<file path="config.mk">
export PLATFORM = asap7
export DESIGN_NAME = aes_job_scheduler_flat
export DESIGN_NICKNAME = d
export VERILOG_FILES = /design/src/rtl/aes_job_scheduler_if.sv /design/src/rtl/aes_job_scheduler.sv /design/src/flat_wrapper.sv
export SDC_FILE = /design/constraint.sdc
export NUM_CORES = 1
export LEC_CHECK = 0
export BUFFER_PORTS_ARGS = -buffer_cell BUFx2_ASAP7_75t_R
export CAP_MARGIN = 20
export CORE_AREA = 1 1 30.5 30.7
export CORNER = WC
export CTS_CLUSTER_SIZE = 30
export DETAILED_ROUTE_END_ITERATION = 16
export DIE_AREA = 0 0 31.5 31.7
export HOLD_SLACK_MARGIN = 3.0
export PLACE_DENSITY_LB_ADDON = 0.05
export SYNTH_ARGS = -nofsm -noshare
export SYNTH_HDL_FRONTEND = slang
export SYNTH_SLANG_ARGS = --single-unit
export TNS_END_PERCENT = 100
</file>
<file path="constraint.sdc">
# times in ps, capacitances in fF
create_clock -name HCLK -period 575 [get_ports HCLK]
set_input_delay 57.5 -clock HCLK [delete_from_list [all_inputs] [get_ports HCLK]]
set_output_delay 57.5 -clock HCLK [all_outputs]
set_load 1 [all_outputs]
</file>
<file path="src/rtl/aes_job_scheduler_if.sv">
// aes_job_scheduler_if
// Bundles the channel-side, core-side and result-side signals of the AES job
// scheduler so that the scheduler and its environment share one connection.
//
// Signals:
//   ch_valid/ch_enable/ch_encrypt [NUM_CH]  per-channel request, enable, mode
//   ch_data [NUM_CH*DATA_W]                 channel i at [i*DATA_W +: DATA_W]
//   ch_ready [NUM_CH]                       one-hot accept strobe
//   core_start/core_is_encrypt/core_data    block issued to the AES core
//   core_done/core_result                   result returned by the AES core
//   res_valid/res_ready                     result handshake
//   res_data/res_ch/res_error               result payload, source tag, timeout flag
//   err_count [8]                           saturating timeout count
//
// Modports:
//   master  the scheduler's view
//   slave   the environment's view (channel FIFOs, AES core, consumer)
interface aes_job_scheduler_if #(
    parameter int NUM_CH = 4,
    parameter int DATA_W = 128,
    parameter int CH_W   = (NUM_CH > 1) ? $clog2(NUM_CH) : 1
);
    logic [NUM_CH-1:0]        ch_valid;
    logic [NUM_CH-1:0]        ch_enable;
    logic [NUM_CH-1:0]        ch_encrypt;
    logic [NUM_CH*DATA_W-1:0] ch_data;
    logic [NUM_CH-1:0]        ch_ready;

    logic                     core_start;
    logic                     core_is_encrypt;
    logic [DATA_W-1:0]        core_data;
    logic                     core_done;
    logic [DATA_W-1:0]        core_result;

    logic                     res_valid;
    logic                     res_ready;
    logic [DATA_W-1:0]        res_data;
    logic [CH_W-1:0]          res_ch;
    logic                     res_error;
    logic [7:0]               err_count;

    modport master (
        input  ch_valid, ch_enable, ch_encrypt, ch_data,
        output ch_ready,
        output core_start, core_is_encrypt, core_data,
        input  core_done, core_result,
        output res_valid, res_data, res_ch, res_error, err_count,
        input  res_ready
    );

    modport slave (
        output ch_valid, ch_enable, ch_encrypt, ch_data,
        input  ch_ready,
        input  core_start, core_is_encrypt, core_data,
        output core_done, core_result,
        input  res_valid, res_data, res_ch, res_error, err_count,
        output res_ready
    );
endinterface

</file>
<file path="src/rtl/aes_job_scheduler.sv">
// aes_job_scheduler
// Multi-channel front end for a single AES core. Channels that are valid and
// enabled are granted round-robin, one block at a time is issued to the core
// with a start pulse, and the result is returned tagged with its source
// channel. A watchdog turns a missing core_done into a flagged error result.
//
// Ports:
//   HCLK     clock, all logic on the rising edge
//   HRESET   synchronous active-high reset
//   bus      aes_job_scheduler_if.master (channel, core and result signals)
module aes_job_scheduler #(
    parameter int NUM_CH  = 4,
    parameter int DATA_W  = 128,
    parameter int CH_W    = (NUM_CH > 1) ? $clog2(NUM_CH) : 1,
    parameter int TIMEOUT = 255
) (
    input  logic                 HCLK,
    input  logic                 HRESET,
    aes_job_scheduler_if.master  bus
);

    typedef enum logic [1:0] {IDLE, ISSUE, WAIT, HOLD} state_t;

    state_t              state;
    state_t              next_state;
    logic [CH_W-1:0]     last_grant;
    logic [CH_W-1:0]     lat_ch;
    logic [DATA_W-1:0]   lat_data;
    logic                lat_enc;
    logic [DATA_W-1:0]   res_data_q;
    logic                res_error_q;
    logic [7:0]          err_count_q;
    logic [15:0]         timer;

    logic [NUM_CH-1:0]   eligible;
    logic                grant_found;
    logic [CH_W-1:0]     grant_idx;
    logic                upper_found;
    logic [CH_W-1:0]     upper_idx;
    logic [CH_W-1:0]     any_idx;
    logic [DATA_W-1:0]   grant_data;
    logic                grant_enc;
    logic                timeout_hit;
    logic [NUM_CH-1:0]   ch_ready_c;
    logic                core_start_c;
    logic                res_valid_c;

    assign eligible    = bus.ch_valid & bus.ch_enable;
    assign timeout_hit = (timer == 16'(TIMEOUT));

    // Round-robin pick: the lowest eligible channel above last_grant wins;
    // if there is none, wrap around to the lowest eligible channel overall.
    // Scanning downward leaves the lowest match in each candidate.
    always_comb begin
        grant_found = 1'b0;
        upper_found = 1'b0;
        upper_idx   = '0;
        any_idx     = '0;
        for (int i = NUM_CH - 1; i >= 0; i--) begin
            if (eligible[i]) begin
                grant_found = 1'b1;
                any_idx     = CH_W'(i);
                if (i > int'(last_grant)) begin
                    upper_found = 1'b1;
                    upper_idx   = CH_W'(i);
                end
            end
        end
        grant_idx = upper_found ? upper_idx : any_idx;
    end

    // Select the granted channel's block and mode.
    always_comb begin
        grant_data = '0;
        grant_enc  = 1'b0;
        for (int i = 0; i < NUM_CH; i++) begin
            if (CH_W'(i) == grant_idx) begin
                grant_data = bus.ch_data[i*DATA_W +: DATA_W];
                grant_enc  = bus.ch_encrypt[i];
            end
        end
    end

    // State register.
    always_ff @(posedge HCLK) begin
        if (HRESET) begin
            state <= IDLE;
        end else begin
            state <= next_state;
        end
    end

    // Next-state and control outputs. ch_ready is held off during reset so
    // that a request seen in a reset cycle is never acknowledged without
    // being latched.
    always_comb begin
        next_state   = state;
        ch_ready_c   = '0;
        core_start_c = 1'b0;
        res_valid_c  = 1'b0;
        case (state)
            IDLE: begin
                if (grant_found && !HRESET) begin
                    ch_ready_c = NUM_CH'(1) << grant_idx;
                    next_state = ISSUE;
                end
            end
            ISSUE: begin
                core_start_c = 1'b1;
                next_state   = WAIT;
            end
            WAIT: begin
                if (bus.core_done || timeout_hit) begin
                    next_state = HOLD;
                end
            end
            HOLD: begin
                res_valid_c = 1'b1;
                if (bus.res_ready) begin
                    next_state = IDLE;
                end
            end
            default: next_state = IDLE;
        endcase
    end

    // Job datapath: latch the granted block, run the watchdog, capture the
    // result. core_done wins over a coinciding timeout. last_grant moves only
    // when a result is handed off, so skipped or disabled channels never
    // disturb the rotation.
    always_ff @(posedge HCLK) begin
        if (HRESET) begin
            last_grant  <= CH_W'(NUM_CH - 1);
            lat_ch      <= '0;
            lat_data    <= '0;
            lat_enc     <= 1'b0;
            res_data_q  <= '0;
            res_error_q <= 1'b0;
            err_count_q <= '0;
            timer       <= '0;
        end else begin
            case (state)
                IDLE: begin
                    if (grant_found) begin
                        lat_ch   <= grant_idx;
                        lat_data <= grant_data;
                        lat_enc  <= grant_enc;
                    end
                end
                ISSUE: begin
                    timer <= '0;
                end
                WAIT: begin
                    if (bus.core_done) begin
                        res_data_q  <= bus.core_result;
                        res_error_q <= 1'b0;
                    end else if (timeout_hit) begin
                        res_data_q  <= '0;
                        res_error_q <= 1'b1;
                        if (err_count_q != 8'hFF) begin
                            err_count_q <= err_count_q + 8'd1;
                        end
                    end else begin
                        timer <= timer + 16'd1;
                    end
                end
                HOLD: begin
                    if (bus.res_ready) begin
                        last_grant <= lat_ch;
                    end
                end
                default: ;
            endcase
        end
    end

    assign bus.ch_ready        = ch_ready_c;
    assign bus.core_start      = core_start_c;
    assign bus.core_is_encrypt = lat_enc;
    assign bus.core_data       = lat_data;
    assign bus.res_valid       = res_valid_c;
    assign bus.res_data        = res_data_q;
    assign bus.res_ch          = lat_ch;
    assign bus.res_error       = res_error_q;
    assign bus.err_count       = err_count_q;

endmodule

</file>
<file path="src/flat_wrapper.sv">
// flat-port wrapper written by rule: the top's interface ports become plain ports
module aes_job_scheduler_flat 
#(
    parameter int NUM_CH  = 4,
    parameter int DATA_W  = 128,
    parameter int CH_W    = (NUM_CH > 1) ? $clog2(NUM_CH) : 1,
    parameter int TIMEOUT = 255
)
  (HCLK, HRESET, bus_ch_valid, bus_ch_enable, bus_ch_encrypt, bus_ch_data, bus_ch_ready, bus_core_start, bus_core_is_encrypt, bus_core_data, bus_core_done, bus_core_result, bus_res_valid, bus_res_data, bus_res_ch, bus_res_error, bus_err_count, bus_res_ready);
  aes_job_scheduler_if #(.NUM_CH(NUM_CH), .DATA_W(DATA_W), .CH_W(CH_W)) bus_i ();
  input  logic HCLK;
  input  logic HRESET;
  input wire logic [$bits(bus_i.ch_valid)-1:0] bus_ch_valid;
  input wire logic [$bits(bus_i.ch_enable)-1:0] bus_ch_enable;
  input wire logic [$bits(bus_i.ch_encrypt)-1:0] bus_ch_encrypt;
  input wire logic [$bits(bus_i.ch_data)-1:0] bus_ch_data;
  output wire logic [$bits(bus_i.ch_ready)-1:0] bus_ch_ready;
  output wire logic [$bits(bus_i.core_start)-1:0] bus_core_start;
  output wire logic [$bits(bus_i.core_is_encrypt)-1:0] bus_core_is_encrypt;
  output wire logic [$bits(bus_i.core_data)-1:0] bus_core_data;
  input wire logic [$bits(bus_i.core_done)-1:0] bus_core_done;
  input wire logic [$bits(bus_i.core_result)-1:0] bus_core_result;
  output wire logic [$bits(bus_i.res_valid)-1:0] bus_res_valid;
  output wire logic [$bits(bus_i.res_data)-1:0] bus_res_data;
  output wire logic [$bits(bus_i.res_ch)-1:0] bus_res_ch;
  output wire logic [$bits(bus_i.res_error)-1:0] bus_res_error;
  output wire logic [$bits(bus_i.err_count)-1:0] bus_err_count;
  input wire logic [$bits(bus_i.res_ready)-1:0] bus_res_ready;
  assign bus_i.ch_valid = bus_ch_valid;
  assign bus_i.ch_enable = bus_ch_enable;
  assign bus_i.ch_encrypt = bus_ch_encrypt;
  assign bus_i.ch_data = bus_ch_data;
  assign bus_ch_ready = bus_i.ch_ready;
  assign bus_core_start = bus_i.core_start;
  assign bus_core_is_encrypt = bus_i.core_is_encrypt;
  assign bus_core_data = bus_i.core_data;
  assign bus_i.core_done = bus_core_done;
  assign bus_i.core_result = bus_core_result;
  assign bus_res_valid = bus_i.res_valid;
  assign bus_res_data = bus_i.res_data;
  assign bus_res_ch = bus_i.res_ch;
  assign bus_res_error = bus_i.res_error;
  assign bus_err_count = bus_i.err_count;
  assign bus_i.res_ready = bus_res_ready;
  aes_job_scheduler #(.NUM_CH(NUM_CH), .DATA_W(DATA_W), .CH_W(CH_W), .TIMEOUT(TIMEOUT)) u_core (.HCLK(HCLK), .HRESET(HRESET), .bus(bus_i));
endmodule
</file>
; ---- Word level (Yosys, flattened, before mapping)
; Cells that the tools add are included.
; W data, S select, Z words.
[classes]
n_shift = 1
bitwise = 2
n_mux = 44
eq_ne = 13
reduce_logical = 13
n_addsub = 2
n_lt_le_gt_ge = 3
[ops]
columns = cell, count
row1 = $mux W128, 6
row2 = $mux W16, 2
row3 = $pmux W16 S2, 1
row4 = $mux W2, 14
row5 = $mux W1, 18
row6 = $add A16 B1 Y16 const B, 1
row7 = $eq A16 B8 Y1 const B, 1
row8 = $add A8 B1 Y8 const B, 1
row9 = $mux W4, 2
row10 = $ne A8 B8 Y1 const B, 1
row11 = $pmux W2 S4, 1
row12 = $ne A2 B2 Y1 const B, 3
row13 = $reduce_and A2 Y1, 3
row14 = $reduce_and A3 Y1, 2
row15 = $and A4 B4 Y4, 1
row16 = $eq A2 B2 Y1 const A, 2
row17 = $eq A2 B2 Y1 const B, 2
row18 = $gt A2 B2 Y1 const A, 2
row19 = $logic_not A2 Y1, 2
row20 = $ne A2 B1 Y1 const B, 2
row21 = $reduce_and A4 Y1, 1
row22 = $reduce_bool A2 Y1, 2
row23 = $shl A1 B2 Y4 const A, 1
row24 = $eq A1 B2 Y1 const A, 1
row25 = 6 further kinds, 6
[word_totals]
wordCells = 87
regBits = 288
out_inout_bits = 274

; ---- Longest topological paths before layout
; Gate-level depths: netlist (run 1).
[depth]
word_depth = 13
depth_mapped = 10

; ---- Worst setup path before layout (run 1)
; Ideal clock, no wire load.
[synth_timing]
path_kind = flip-flop to flip-flop
start = reg u_core.timer[3]
end = reg u_core.err_count_q[4], in the netlist u_core.bus.err_count[4]
setup_ps = 27.5
t_required_ps = 547.5
slack_ps = 44.9
path_stages_with_launch = 8
arrival_time_ps = 502.6
path_buffers = 1
cell_sequence = DFFHQNx1 OR5x2 OR4x1 BUFx6f OR4x2 OR5x1 XNOR2x1 AND2x4
[synth_between]
elab_chain_cells = 2
[synth_lines]
columns = item, line
row1 = "start, declared", aes_job_scheduler.sv:33  ; logic [15:0] timer;
row2 = "start signal, assigned", aes_job_scheduler.sv:164  ; timer <= timer + 16'd1;
row3 = $eq A16 B8 Y1, aes_job_scheduler.sv:49  ; assign timeout_hit = (timer == 16'(TIMEOUT));
row4 = $reduce_and A4 Y1 (no source line), --
row5 = "end signal, assigned", aes_job_scheduler.sv:161  ; err_count_q <= err_count_q + 8'd1;
row6 = "end, declared", aes_job_scheduler.sv:32  ; logic [7:0] err_count_q;
; No other way between the ends.
; A chain may end at the register's enable or synchronous reset.

; ---- Worst setup path after layout (run 1)
[layout_timing]
start = reg u_core.last_grant[0]
end = out bus_ch_ready[0]
[layout_between]
elab_chain_cells = 11
word_cells_on_any_way = 19
cone_classes = 3 x order compare / 1 x shift / 15 x mux
[layout_lines]
columns = item, line
row1 = "start, declared", aes_job_scheduler.sv:26  ; logic [CH_W-1:0] last_grant;
row2 = "start signal, assigned", aes_job_scheduler.sv:133  ; last_grant <= CH_W'(NUM_CH - 1);
row3 = "start signal, assigned", aes_job_scheduler.sv:169  ; last_grant <= lat_ch;
row4 = $gt A2 B2 Y1, aes_job_scheduler.sv:63  ; if (i > int'(last_grant)) begin
row5 = $mux W2 or $mux W1 (tied branches), aes_job_scheduler.sv:63
row6 = $mux W2 or $mux W1 (tied branches), aes_job_scheduler.sv:60  ; if (eligible[i]) begin
row7 = $mux W2 or $mux W1 (tied branches), aes_job_scheduler.sv:63
row8 = $mux W2 or $mux W1 (tied branches), aes_job_scheduler.sv:60
row9 = $mux W2 or $mux W1 (tied branches), aes_job_scheduler.sv:63
row10 = $mux W2 or $mux W1 (tied branches), aes_job_scheduler.sv:60
row11 = $mux W2 (*), aes_job_scheduler.sv:69  ; grant_idx = upper_found ? upper_idx : any_idx;
row12 = $shl A1 B2 Y4 (*), aes_job_scheduler.sv:104  ; ch_ready_c = NUM_CH'(1) << grant_idx;
row13 = $mux W4 (*), aes_job_scheduler.sv:103  ; if (grant_found && !HRESET) begin
row14 = $mux W4 (*), aes_job_scheduler.sv:101  ; case (state)
row15 = "end, declared", flat_wrapper.sv:17  ; output wire logic [$bits(bus_i.ch_ready)-1:0] bus_ch_ready;
; Every way passes the cells marked *; elsewhere a longest branch is shown, timed or not.

==> impl_results.md, run 1 <==
* Root Buffer: BUFx8
* Post-route clock period utilization at 96.71%
* Max Fclk at 1.798 GHz
* Most used DFF post-synth: DFFHQNx1
* # nets final at 3,808
* CP endpoint kind: output port
* Latest clock arrival within the worst-skew pair at between 100 and 150 ps
* Peak VDD IR at 0.001788 V
* Vias/cell at 6.740
* Grt total ovfl at 0
* Dpl hpwl at 7494 um
* Worst Path Arrival at ~500 ps
* Avg WL per Cell at roughly 2.8 um
* Boundary Pins at 930
* Clock sinks at 288
* Final Setup Violations at 0
* Most frequent cells in the layout: BUFx2 (1,481), DFFHQNx1 (287), INVx1 (277)
* CTS max path bufs at 3
* Worst R2R Start: u_core.last_grant[0]$_SDFFE_PP1P_
* Worst-path clk slew at 25 ps
* Reg-to-Reg End: u_core.bus.core_data[23]$_SDFFE_PP0P_
* # Max-Cap Violations at 0
* Vias after detailed routing at 23,170
* Yosys warning count at 1
* Net Sw Frac at slightly below 30%
* Post-route ant nets at 0
* Reg2reg path depth at 9
* Setup crit start kind: flip-flop
* Largest net degree at the start of global routing at 79
* Final Power at 1.431 mW
* WHS Path Cells at 3
* Crit path time final at ~560 ps
* Hold slack at 9.436 ps
* HP Start: bus_ch_data[65]
* CTS tree: done
* Seq pwr share at between 30 and 40%
* Clock Power Share at 27.5%
* # DRC at 0
* Post-synthesis cell type count at 36
* PwrDens at 4247 nW/um^2
* DRT M2 WL at 3382 um
* Critical Path RT at ~520 ps
* Slew Viols, Final at 0
* DRT Pass-1 Iters at 4
* Area Overhead vs Synth at 47.44%
* Slew HR at a little under a third
* Critical Path Fanout Max at 22
* P_leak at 4322 nW
* Ant. Diodes at 0
* H-tree Lvls at 1
* Worst-Margin Slew at 222.6 ps
* Overall routed net length at 9726 um
* Internal at 1.009 mW
* Status: finished clean
* Hold crit path type: input port to flip-flop
* M3 wire length at 4085 um
* First-pass GRT wire length at 13,760 um
* Commonest non-fill, non-tap cell in the layout: BUFx2
* Ys async rst share at 0%
* Syn Inst Count at 1,903
* Flop2flop setup slack at 19 ps
* Hold Fails Final Rpt at 0
* Fin Setup TNS at 0 ps
* Syn Area/Cell at 0.1201 um^2
* Sequential share of the synthesized area at 36.74%
* Core Rows at 109
* WS Path Type: flip-flop to output port
* GRT Total Usage at between 10% and 20%
* Final Skew at between 10 and 15 ps
* Initial Utilization at 26.39%
* Die X at roughly 32 um
* Core area at a little under 900 um^2
* Mapped Area at about 230 um^2
* M4 wire len at 1390 um
* Vias in the first global route at 22,760
* Share of cells above drive strength 1 at 58.85%
* RSZ-0062 raised after global routing: false
* Die area at 998.6 um^2
* Psw at 0.4175 mW
* CTS Buf Count at 20
* PortBufs at 929
* Die Ht at 31.70 um
* Combinational fraction of design power at 32.8%
* WHS Endpoint: u_core.bus.core_data[65]$_SDFFE_PP0P_
* Placer Congestion at 0.6131
* Syn nets at 2,559
* Register bit count reported by yosys at 288
* Detailed Route Iter0 Violations at 535
[power by group through the flow]
stage	clock network (mW)	logic, mW	registers [mW]
2_1_floorplan	0	0.280	0.580
6_report	0.393	0.469	0.569
3_3_place_gp	0	0.405	0.584
4_1_cts	0.402	0.469	0.569
3_5_place_dp	0	0.404	0.583
5_1_grt	0.416	0.495	0.571
[cell families (layout without fill, tap and decap cells)]
group	count (synthesis)	count (layout)	synth area share, %
buf+inv	572	1833	14.83
compound gates	562	562	29.48
xor+xnor	8	8	0.5677
flops	288	288	36.74
simple gates	473	473	18.37
[timing repair]
item / CTS / global route
hold endpoints to repair: 241 / 17
endpoints found under the setup margin: 4 / 61
resized for setup: 23 / 9
setup buffers: 5 / 3
cloned: 2 / 1
pin swaps: 2 / 4
hold buffers: 496 / 21
[synth_stat cells (3+ instances only)]
cell,instances,area share (%)
DFFHQNx1,288,37
INVx1,279,5.3
BUFx2,278,8.9
NAND2x1,277,11
NOR2x1,132,5.1
OA211x2,132,6.7
OA21x2,132,5.9
AO32x1,131,6.7
AO221x1,129,8.2
AND3x1,19,0.73
AO21x1,15,0.57
AND2x2,14,0.54
BUFx3,12,0.46
OR3x1,10,0.38
OAI21x1,8,0.41
AOI211x1,5,0.38
XNOR2x2,5,0.35
AOI21x1,4,0.20
OR2x4,4,0.20
OR2x2,3,0.11
OR4x1,3,0.13
OR5x1,3,0.15
[flip-flops by register name, summed over array words and instances (netlist names)]
signal	flops
u_core.state	2
u_core.bus.res_error	1
u_core.timer	16
u_core.bus.core_data	128
u_core.bus.core_is_encrypt	1
u_core.bus.err_count	8
u_core.bus.res_data	128
u_core.bus.res_ch	2
u_core.last_grant	2
[area by class of cell]
type	instances	area [um^2]
multi-input combinational	1043	110.9
sequential	288	84.00
clock buffer	31	7.450
clock inverter	3	0.7727
fill	4670	529.1
tap	273	7.961
inverter	279	12.26
timing repair buffer	1520	113.7
[worst max path at each step]
stage	from	endpoint	slack [ps]	depth (start not counted)
CTS	u_core.last_grant[0]$_SDFFE_PP1P_	bus_ch_ready[3]	2	7
finish	u_core.last_grant[0]$_SDFFE_PP1P_	bus_ch_ready[0]	19	7
global route	u_core.last_grant[0]$_SDFFE_PP1P_	bus_ch_ready[0]	1	7
floorplan	u_core.timer[3]$_SDFFE_PP0P_	u_core.bus.err_count[4]$_SDFFE_PP0P_	45	7
detailed placement	u_core.timer[4]$_SDFFE_PP0P_	u_core.timer[13]$_SDFFE_PP0P_	46	7
global placement	u_core.timer[4]$_SDFFE_PP0P_	u_core.timer[13]$_SDFFE_PP0P_	45	7
[through the flow]
stage	worst slack [ps]	utilization [%]	std cells	cell area (um^2)
4_1_cts	2.041	38.66	3412	334.8
5_1_grt	0.9687	38.91	3437	337.0
3_5_place_dp	46.39	33.41	2875	289.3
2_1_floorplan	44.89	-	1903	228.6
6_report	18.93	38.91	3437	337.0
3_3_place_gp	45.32	33.41	2875	289.3
[critical path, stage by stage, from the launching register on]
cell and delay [ps]:
DFFHQNx2 106, BUFx3 46, AND3x1 30, OA22x2 42
OAI21x1 27, BUFx6f 45, AND2x2 38, BUFx2 27
[routing by layer]
metal / vias to the layer above / global-route usage (%) / share of wire, %
M7: - / 0 / 0
M6: 0 / 0 / 0.062
M5: 6 / 5.743 / 8.9
M4: 527 / 7.686 / 14
M3: 1738 / 20.35 / 42
M2: 11970 / 21.76 / 35
M1: 8930 / - / -
Power figures use the tool's default switching activity.
==> run 2: changes to the inputs <==
--- a/config.mk
+++ b/config.mk
@@ -7,11 +7,13 @@
 export LEC_CHECK = 0
 export BUFFER_PORTS_ARGS = -buffer_cell BUFx2_ASAP7_75t_R
 export CAP_MARGIN = 20
-export CORE_AREA = 1 1 30.5 30.7
+export CELL_PAD_IN_SITES_DETAIL_PLACEMENT = 2
+export CELL_PAD_IN_SITES_GLOBAL_PLACEMENT = 2
+export CORE_AREA = 1 1 31.1 31.3
 export CORNER = WC
 export CTS_CLUSTER_SIZE = 30
 export DETAILED_ROUTE_END_ITERATION = 16
-export DIE_AREA = 0 0 31.5 31.7
+export DIE_AREA = 0 0 32.1 32.3
 export HOLD_SLACK_MARGIN = 3.0
 export PLACE_DENSITY_LB_ADDON = 0.05
 export SYNTH_ARGS = -nofsm -noshare
==> impl_results.md, run 2 (same netlist as run 1, synthesis figures left out) <==
* Status: finished clean
* Psw at 0.4221 mW (+1.1%)
* Core Rows at 111 (+1.8%)
* Seq pwr share at 39.2% (-0.5 points)
* Multi-input logic area at 111.0 um^2 (+0.13%)
* Core area at 899.8 um^2 (+3.9%)
* Latest clock arrival within the worst-skew pair at 129 ps (-4 ps)
* Internal at 1.026 mW (+1.7%)
* Fill cell count at 5,895 (+26%)
* Critical Path Fanout Max at 56 (+150%)
* Final core occ at 37.39% (-1.5 points)
* # Max-Cap Violations at 0 (unchanged)
* Final Skew at 12.04 ps (-0.9638 ps)
* Avg WL per Cell at 3.183 um (+12%)
* CP endpoint kind: output port
* Initial Utilization at 25.40% (-0.99 points)
* # DRC at 0 (unchanged)
* Peak VDD IR at 0.001623 V (-9.2%)
* Root Buffer: BUFx8
* Combinational fraction of design power at 32.5% (-0.3 points)
* Share of cells above drive strength 1 at 58.63% (-0.22 points)
* Die Ht at 32.30 um (+1.9%)
* Critical Path RT at 518 ps (about the same)
* Slew HR at 20.68% (-9.8 points)
* Post-route ant nets at 0 (unchanged)
* Largest net degree at the start of global routing at 78 (-1.3%)
* Worst Path Arrival at 509 ps (+10 ps)
* Commonest non-fill, non-tap cell in the layout: BUFx2
* CTS tree: done
* Area Overhead vs Synth at 47.22%
* H-tree Lvls at 1 (unchanged)
* Dpl hpwl at 8174 um (+9.1%)
* Die X at 32.10 um (+1.9%)
* Clock sinks at 288 (unchanged)
* PwrDens at 4318 nW/um^2 (+1.7%)
* Cell Area, Placed at 288.9 um^2 (-0.15%)
* Vias/cell at 6.855 (+1.7%)
* P_leak at 4352 nW (+0.69%)
* Placer Congestion at 0.6063 (-1.1%)
* M4 wire len at 1531 um (+10%)
* CTS Buf Count at 20 (unchanged)
* Worst-Margin Slew at 253.8 ps (+31.26 ps)
* Final instance area at 336.5 um^2 (-0.15%)
* Worst-path clk slew at 23 ps (-2 ps)
* Net Sw Frac at 29.05% (-0.12 points)
* Hold Fails Final Rpt at 0 (unchanged)
* Sequential cell area at 83.98 um^2 (about the same)
* Overall routed net length at 10,920 um (+12%)
* Max Fclk at 1.765 GHz (-1.8%)
* M3 wire length at 4433 um (+8.5%)
* Ant. Diodes at 0 (unchanged)
* WS Path Type: flip-flop to output port
* RSZ-0062 raised after global routing: true
* Boundary Pins at 930 (unchanged)
* Grt total ovfl at 0 (unchanged)
* DRT Pass-1 Iters at 5 (+1)
* # nets final at 3,794 (-0.37%)
* Final Setup Violations at 0 (unchanged)
* Setup crit start kind: flip-flop
* Most frequent cells in the layout: BUFx2 (1,463), DFFHQNx1 (288), INVx1 (277)
* Vias in the first global route at 23,740 (+4.3%)
* PortBufs at 929 (unchanged)
* CTS max path bufs at 3 (unchanged)
* Slew Viols, Final at 0 (unchanged)
* Clock Power Share at 28.3% (+0.8 points)
* DRT M2 WL at 3857 um (+14%)
* Crit path time final at 566.5 ps (+10.42 ps)
* Die area at 1037 um^2 (+3.8%)
* Post-route clock period utilization at 98.52% (+1.8 points)
* GRT Total Usage at 12.06% (+0.86 points)
* First-pass GRT wire length at 15,160 um (+10%)
* Hold crit path type: input port to flip-flop
* Detailed Route Iter0 Violations at 606 (+13%)
* Hold slack at 10.87 ps (+1.438 ps)
* Vias after detailed routing at 23,510 (+1.5%)
* Final Power at 1.453 mW (+1.5%)
## run 2: worst max-delay path, stage by stage, from the launching register on
cell	delay, ps
DFFHQNx1	92
INVx2	30
AO32x1	45
NAND2x1	14
OA211x2	65
BUFx12f	38
AND2x4	46
BUFx2	30
## run 2: area by class of cell
class / count / share of cell area [%]
Clock buffer: 32 / 2.409
Clock inverter: 4 / 0.08666
Tap cell: 278 / 2.409
Inverter: 279 / 3.644
Timing Repair Buffer: 1505 / 33.50
Sequential cell: 288 / 24.96
Multi-Input combinational cell: 1044 / 33.00
## run 2: power by group through the flow
stage / sequential [mW] / combinational [mW] / clock [mW]
floorplan: 0.580 / 0.280 / 0
global placement: 0.583 / 0.402 / 0
detailed placement: 0.584 / 0.403 / 0
CTS: 0.569 / 0.464 / 0.421
global route: 0.571 / 0.497 / 0.435
finish: 0.569 / 0.472 / 0.411
## run 2: path summary, 6_finish.rpt
check / endpoint / start / cells past startpoint / slack, ps
max: bus_ch_ready[2] / u_core.last_grant[1]$_SDFFE_PP1P_ / 7 / 9
min: u_core.bus.core_data[115]$_SDFFE_PP0P_ / bus_ch_data[371] / 3 / 11
max reg2reg: u_core.bus.core_data[26]$_SDFFE_PP0P_ / u_core.last_grant[0]$_SDFFE_PP1P_ / 9 / 14
min reg2reg: u_core.bus.err_count[7]$_SDFFE_PP0P_ / u_core.bus.err_count[7]$_SDFFE_PP0P_ / 1 / 88
## run 2: repair_timing
action | in CTS | in global routing
hold endpoints to repair | 245 | 35
gates cloned | 3 | 1
endpoints found under the setup margin | 4 | 29
setup buffers | 7 | 5
gates resized for setup | 19 | 13
hold buffers | 458 | 47
pin swaps | 1 | 3
## run 2: metal layers
metal	share of wire [%]	track usage (%)	vias up
M7	0	0	-
M6	0.30	0.3561	12
M5	9.7	7.062	26
M4	14	8.425	556
M3	41	20.99	1594
M2	35	23.52	12420
M1	-	-	8906
## run 2: stage by stage
stage          setup TNS [ps]  setup WS, ps  instances
6_report                    0         8.508       3430
5_1_grt                -15.69        -15.69       3430
4_1_cts                     0        0.3538       3377
3_5_place_dp                0         36.52       2874
3_3_place_gp                0         42.07       2874
2_1_floorplan               0         44.89       1903
==> run 3: changes to the inputs <==
--- a/config.mk
+++ b/config.mk
@@ -5,18 +5,19 @@
 export SDC_FILE = /design/constraint.sdc
 export NUM_CORES = 1
 export LEC_CHECK = 0
+export ABC_AREA = 1
 export BUFFER_PORTS_ARGS = -buffer_cell BUFx2_ASAP7_75t_R
 export CAP_MARGIN = 20
 export CELL_PAD_IN_SITES_DETAIL_PLACEMENT = 2
 export CELL_PAD_IN_SITES_GLOBAL_PLACEMENT = 2
-export CORE_AREA = 1 1 31.1 31.3
+export CORE_ASPECT_RATIO = 0.8
+export CORE_UTILIZATION = 29
 export CORNER = WC
 export CTS_CLUSTER_SIZE = 30
 export DETAILED_ROUTE_END_ITERATION = 16
-export DIE_AREA = 0 0 32.1 32.3
 export HOLD_SLACK_MARGIN = 3.0
 export PLACE_DENSITY_LB_ADDON = 0.05
 export SYNTH_ARGS = -nofsm -noshare
 export SYNTH_HDL_FRONTEND = slang
 export SYNTH_SLANG_ARGS = --single-unit
-export TNS_END_PERCENT = 100
+export TNS_END_PERCENT = 1
==> impl_results.md, run 3 <==
* PortBufs at 929 (unchanged)
* Synth top area share at 27.80% (-8.9 points)
* # DRC at 0 (unchanged)
* Hold slack at 6.050 ps (-4.824 ps)
* Critical Path Fanout Max at 16 (-71%)
* Syn Inst Count at 2,891 (+52%)
* Worst-Margin Slew at 255.1 ps (+1.252 ps)
* Yosys warning count at 1 (unchanged)
* Sequential share of the synthesized area at 27.80% (-8.9 points)
* Clock sinks at 288 (unchanged)
* Boundary Pins at 930 (unchanged)
* Worst-path clk slew at 23 ps (about the same)
* Multi-input logic area at 165.7 um^2 (+49%)
* CP endpoint kind: flip-flop
* Commonest non-fill, non-tap cell in the layout: BUFx2
* # Max-Cap Violations at 0 (unchanged)
* Detailed Route Iter0 Violations at 371 (-39%)
* Latest clock arrival within the worst-skew pair at 135 ps (+5 ps)
* Syn Area/Cell at 0.1045 um^2 (-13%)
* Worst Setup SP: u_core.last_grant[1]$_SDFFE_PP1P_
* Most used DFF post-synth: DFFHQNx1
* Reg-to-Reg End: u_core.bus.core_data[22]$_SDFFE_PP0P_
* Setup crit start kind: flip-flop
* Ant. Diodes at 0 (unchanged)
* Die area at 1175 um^2 (+13%)
* Cell taking the most area after synthesis: DFFHQNx1
* Die Ht at 30.87 um (-4.4%)
* PwrDens at 4259 nW/um^2 (-1.4%)
* Register bit count reported by yosys at 288 (unchanged)
* Top cell types by occurrence after synthesis: INVx1 (810), NOR2x1 (419), DFFHQNx1 (288)
* Root Buffer: BUFx8
* Vias after detailed routing at 31,530 (+34%)
* Final worst slack at 9.915 ps (+1.407 ps)
* M4 wire len at 1307 um (-15%)
* Grt total ovfl at 0 (unchanged)
* Worst R2R Start: u_core.last_grant[1]$_SDFFE_PP1P_
* Peak VDD IR at 0.001823 V (+12%)
* Reg2reg path depth at 13 (+4)
* Max Fclk at 1.770 GHz (+0.25%)
* Hold crit path type: input port to flip-flop
* Post-route clock period utilization at 98.28% (-0.24 points)
* First-pass GRT wire length at 19,060 um (+26%)
* RSZ-0062 raised after global routing: true
* GRT Total Usage at 13.11% (+1.0 points)
* Area Overhead vs Synth at 46.93%
* Final Skew at 13.18 ps (+1.142 ps)
* Share of cells above drive strength 1 at 42.49% (-16 points)
* Slew HR at 20.29% (-0.39 points)
* Most instantiated library cell after synthesis: INVx1
* DRT M2 WL at 4820 um (+25%)
* Placer Congestion at 0.5923 (-2.3%)
* Die X at 38.08 um (+19%)
* Dpl hpwl at 9583 um (+17%)
* DRT Pass-1 Iters at 4 (-1)
* Overall routed net length at 13,450 um (+23%)
* Hold Fails Final Rpt at 0 (unchanged)
* Worst Path Arrival at 680 ps (+171 ps)
* Post-route ant nets at 0 (unchanged)
* Avg WL per Cell at 2.767 um (-13%)
* Fin Setup TNS at 0 ps (unchanged)
* Cell Area, Placed at 369.6 um^2 (+28%)
* H-tree Lvls at 1 (unchanged)
* Vias in the first global route at 32,430 (+37%)
* Core Rows at 106 (-4.5%)
* # nets final at 5,238 (+38%)
* Post-synthesis cell type count at 26 (-28%)
* CTS max path bufs at 3 (unchanged)
* Final Setup Violations at 0 (unchanged)
* Crit path time final at 565.1 ps (-1.407 ps)
* Fill cell count at 7,574 (+28%)
* M3 wire length at 6446 um (+45%)
* Initial Utilization at 29.30% (+3.9 points)
* CTS Buf Count at 20 (unchanged)
* Slew Viols, Final at 0 (unchanged)
* Mapped Area at 302.1 um^2 (+32%)
* End of the critical path: u_core.bus.core_data[22]$_SDFFE_PP0P_
* Vias/cell at 6.486 (-5.4%)
* WS Path Type: flip-flop to flip-flop
* Post-Place Worst Slack at 39.85 ps (+3.321 ps)
* Top cells by area, synth: DFFHQNx1 (28%), NOR2x1 (12%), INVx1 (12%)
* Ys async rst share at 0% (unchanged)
* Flop2flop setup slack at 10 ps (-4 ps)
* Final Power at 1.890 mW (+30%)
* Most frequent cells in the layout: BUFx2 (1,804), INVx1 (805), NOR2x1 (416)
* Largest net degree at the start of global routing at 73 (-6.4%)
* Status: finished clean
* CTS tree: done
* Syn nets at 3,547 (+39%)
* P_leak at 5406 nW (+24%)
* Final instance area at 443.8 um^2 (+32%)
* Core area at 1031 um^2 (+15%)
* Critical Path RT at 690 ps (+173 ps)
* Sequential cell area at 83.98 um^2 (unchanged)
run 3: cell count changes after synthesis, sizes merged, moves of 134 or more:
cell	before	now
NOR3	1	135
OAI21	8	269
INV	279	813
AOI21	4	276
OR3	10	145
NAND2	277	31
NOR2	132	419
run 3: per-layer routing:
layer	global-route usage [%]	part of all wire, %	vias up
M7	0	0	-
M6	0	0	0
M5	4.982	6.5	4
M4	5.268	9.7	675
M3	26.79	48	1728
M2	26.88	36	16950
M1	-	-	12170
run 3: through the flow:
stage / std cells / utilization, %
after floorplan: 2891 / -
after global placement: 3962 / 35.85
after detailed placement: 3962 / 35.85
after CTS: 4804 / 42.54
after global routing: 4862 / 43.05
final: 4862 / 43.05
run 3: final cells by class:
cell class | count | share of cell area [%]
clock buffer | 31 | 2.034
clock inverter | 5 | 0.1511
inverter | 813 | 8.068
multi-input combinational | 1586 | 37.34
sequential | 288 | 18.92
tap | 266 | 1.748
timing repair buffer | 1873 | 31.74
run 3: cell families after synthesis:
| family | Yosys count | synth area share, % |
|---|---|---|
| XOR/XNOR | 8 | 0.4248 |
| buffers and inverters | 1017 | 17.42 |
| flip-flops | 288 | 27.80 |
| AND/OR/NAND/NOR | 874 | 28.60 |
| AO/OA/AOI/OAI | 704 | 25.75 |
run 3: report_power, final:
part           switching (mW)  internal, mW  total, mW  leakage (nW)
Clock                   0.193         0.267      0.461           204
Sequential             0.0294         0.562      0.592           771
Combinational           0.442         0.392      0.838          4430
Total                   0.665          1.22       1.89          5410
run 3: worst min-delay path by stage:
stage	startpoint	to	slack, ps	cells past startpoint
final	bus_ch_data[137]	u_core.bus.core_data[9]$_SDFFE_PP0P_	6	6
after global routing	bus_ch_data[205]	u_core.bus.core_data[77]$_SDFFE_PP0P_	3	6
after CTS	bus_ch_data[156]	u_core.bus.core_data[28]$_SDFFE_PP0P_	-24	5
after detailed placement	u_core.timer[4]$_SDFFE_PP0P_	u_core.timer[4]$_SDFFE_PP0P_	90	1
after global placement	u_core.timer[12]$_SDFFE_PP0P_	u_core.timer[12]$_SDFFE_PP0P_	89	1
after floorplan	u_core.timer[12]$_SDFFE_PP0P_	u_core.timer[12]$_SDFFE_PP0P_	85	1
run 3: worst max-delay path: stages, from the launching register on:
cell and delay (ps):
DFFHQNx1 81, INVx2 27, AOI21x1 35, NOR2x1 35, AOI21x1 57, NAND2x1 37
BUFx6f 36, BUFx4f 48, BUFx12f 49, OAI21x1 23, NOR2x1 22, BUFx2 32
AOI21x1 17, BUFx2 29
run 3: timing repair:
item | 4_1_cts | 5_1_grt
setup endpoints to repair | 4 | 80
pin swaps | 4 | 3
gates cloned | 2 | 4
hold buffers | 801 | 47
setup buffers | 3 | 7
endpoints found under the hold margin | 266 | 29
resized for setup | 11 | 27
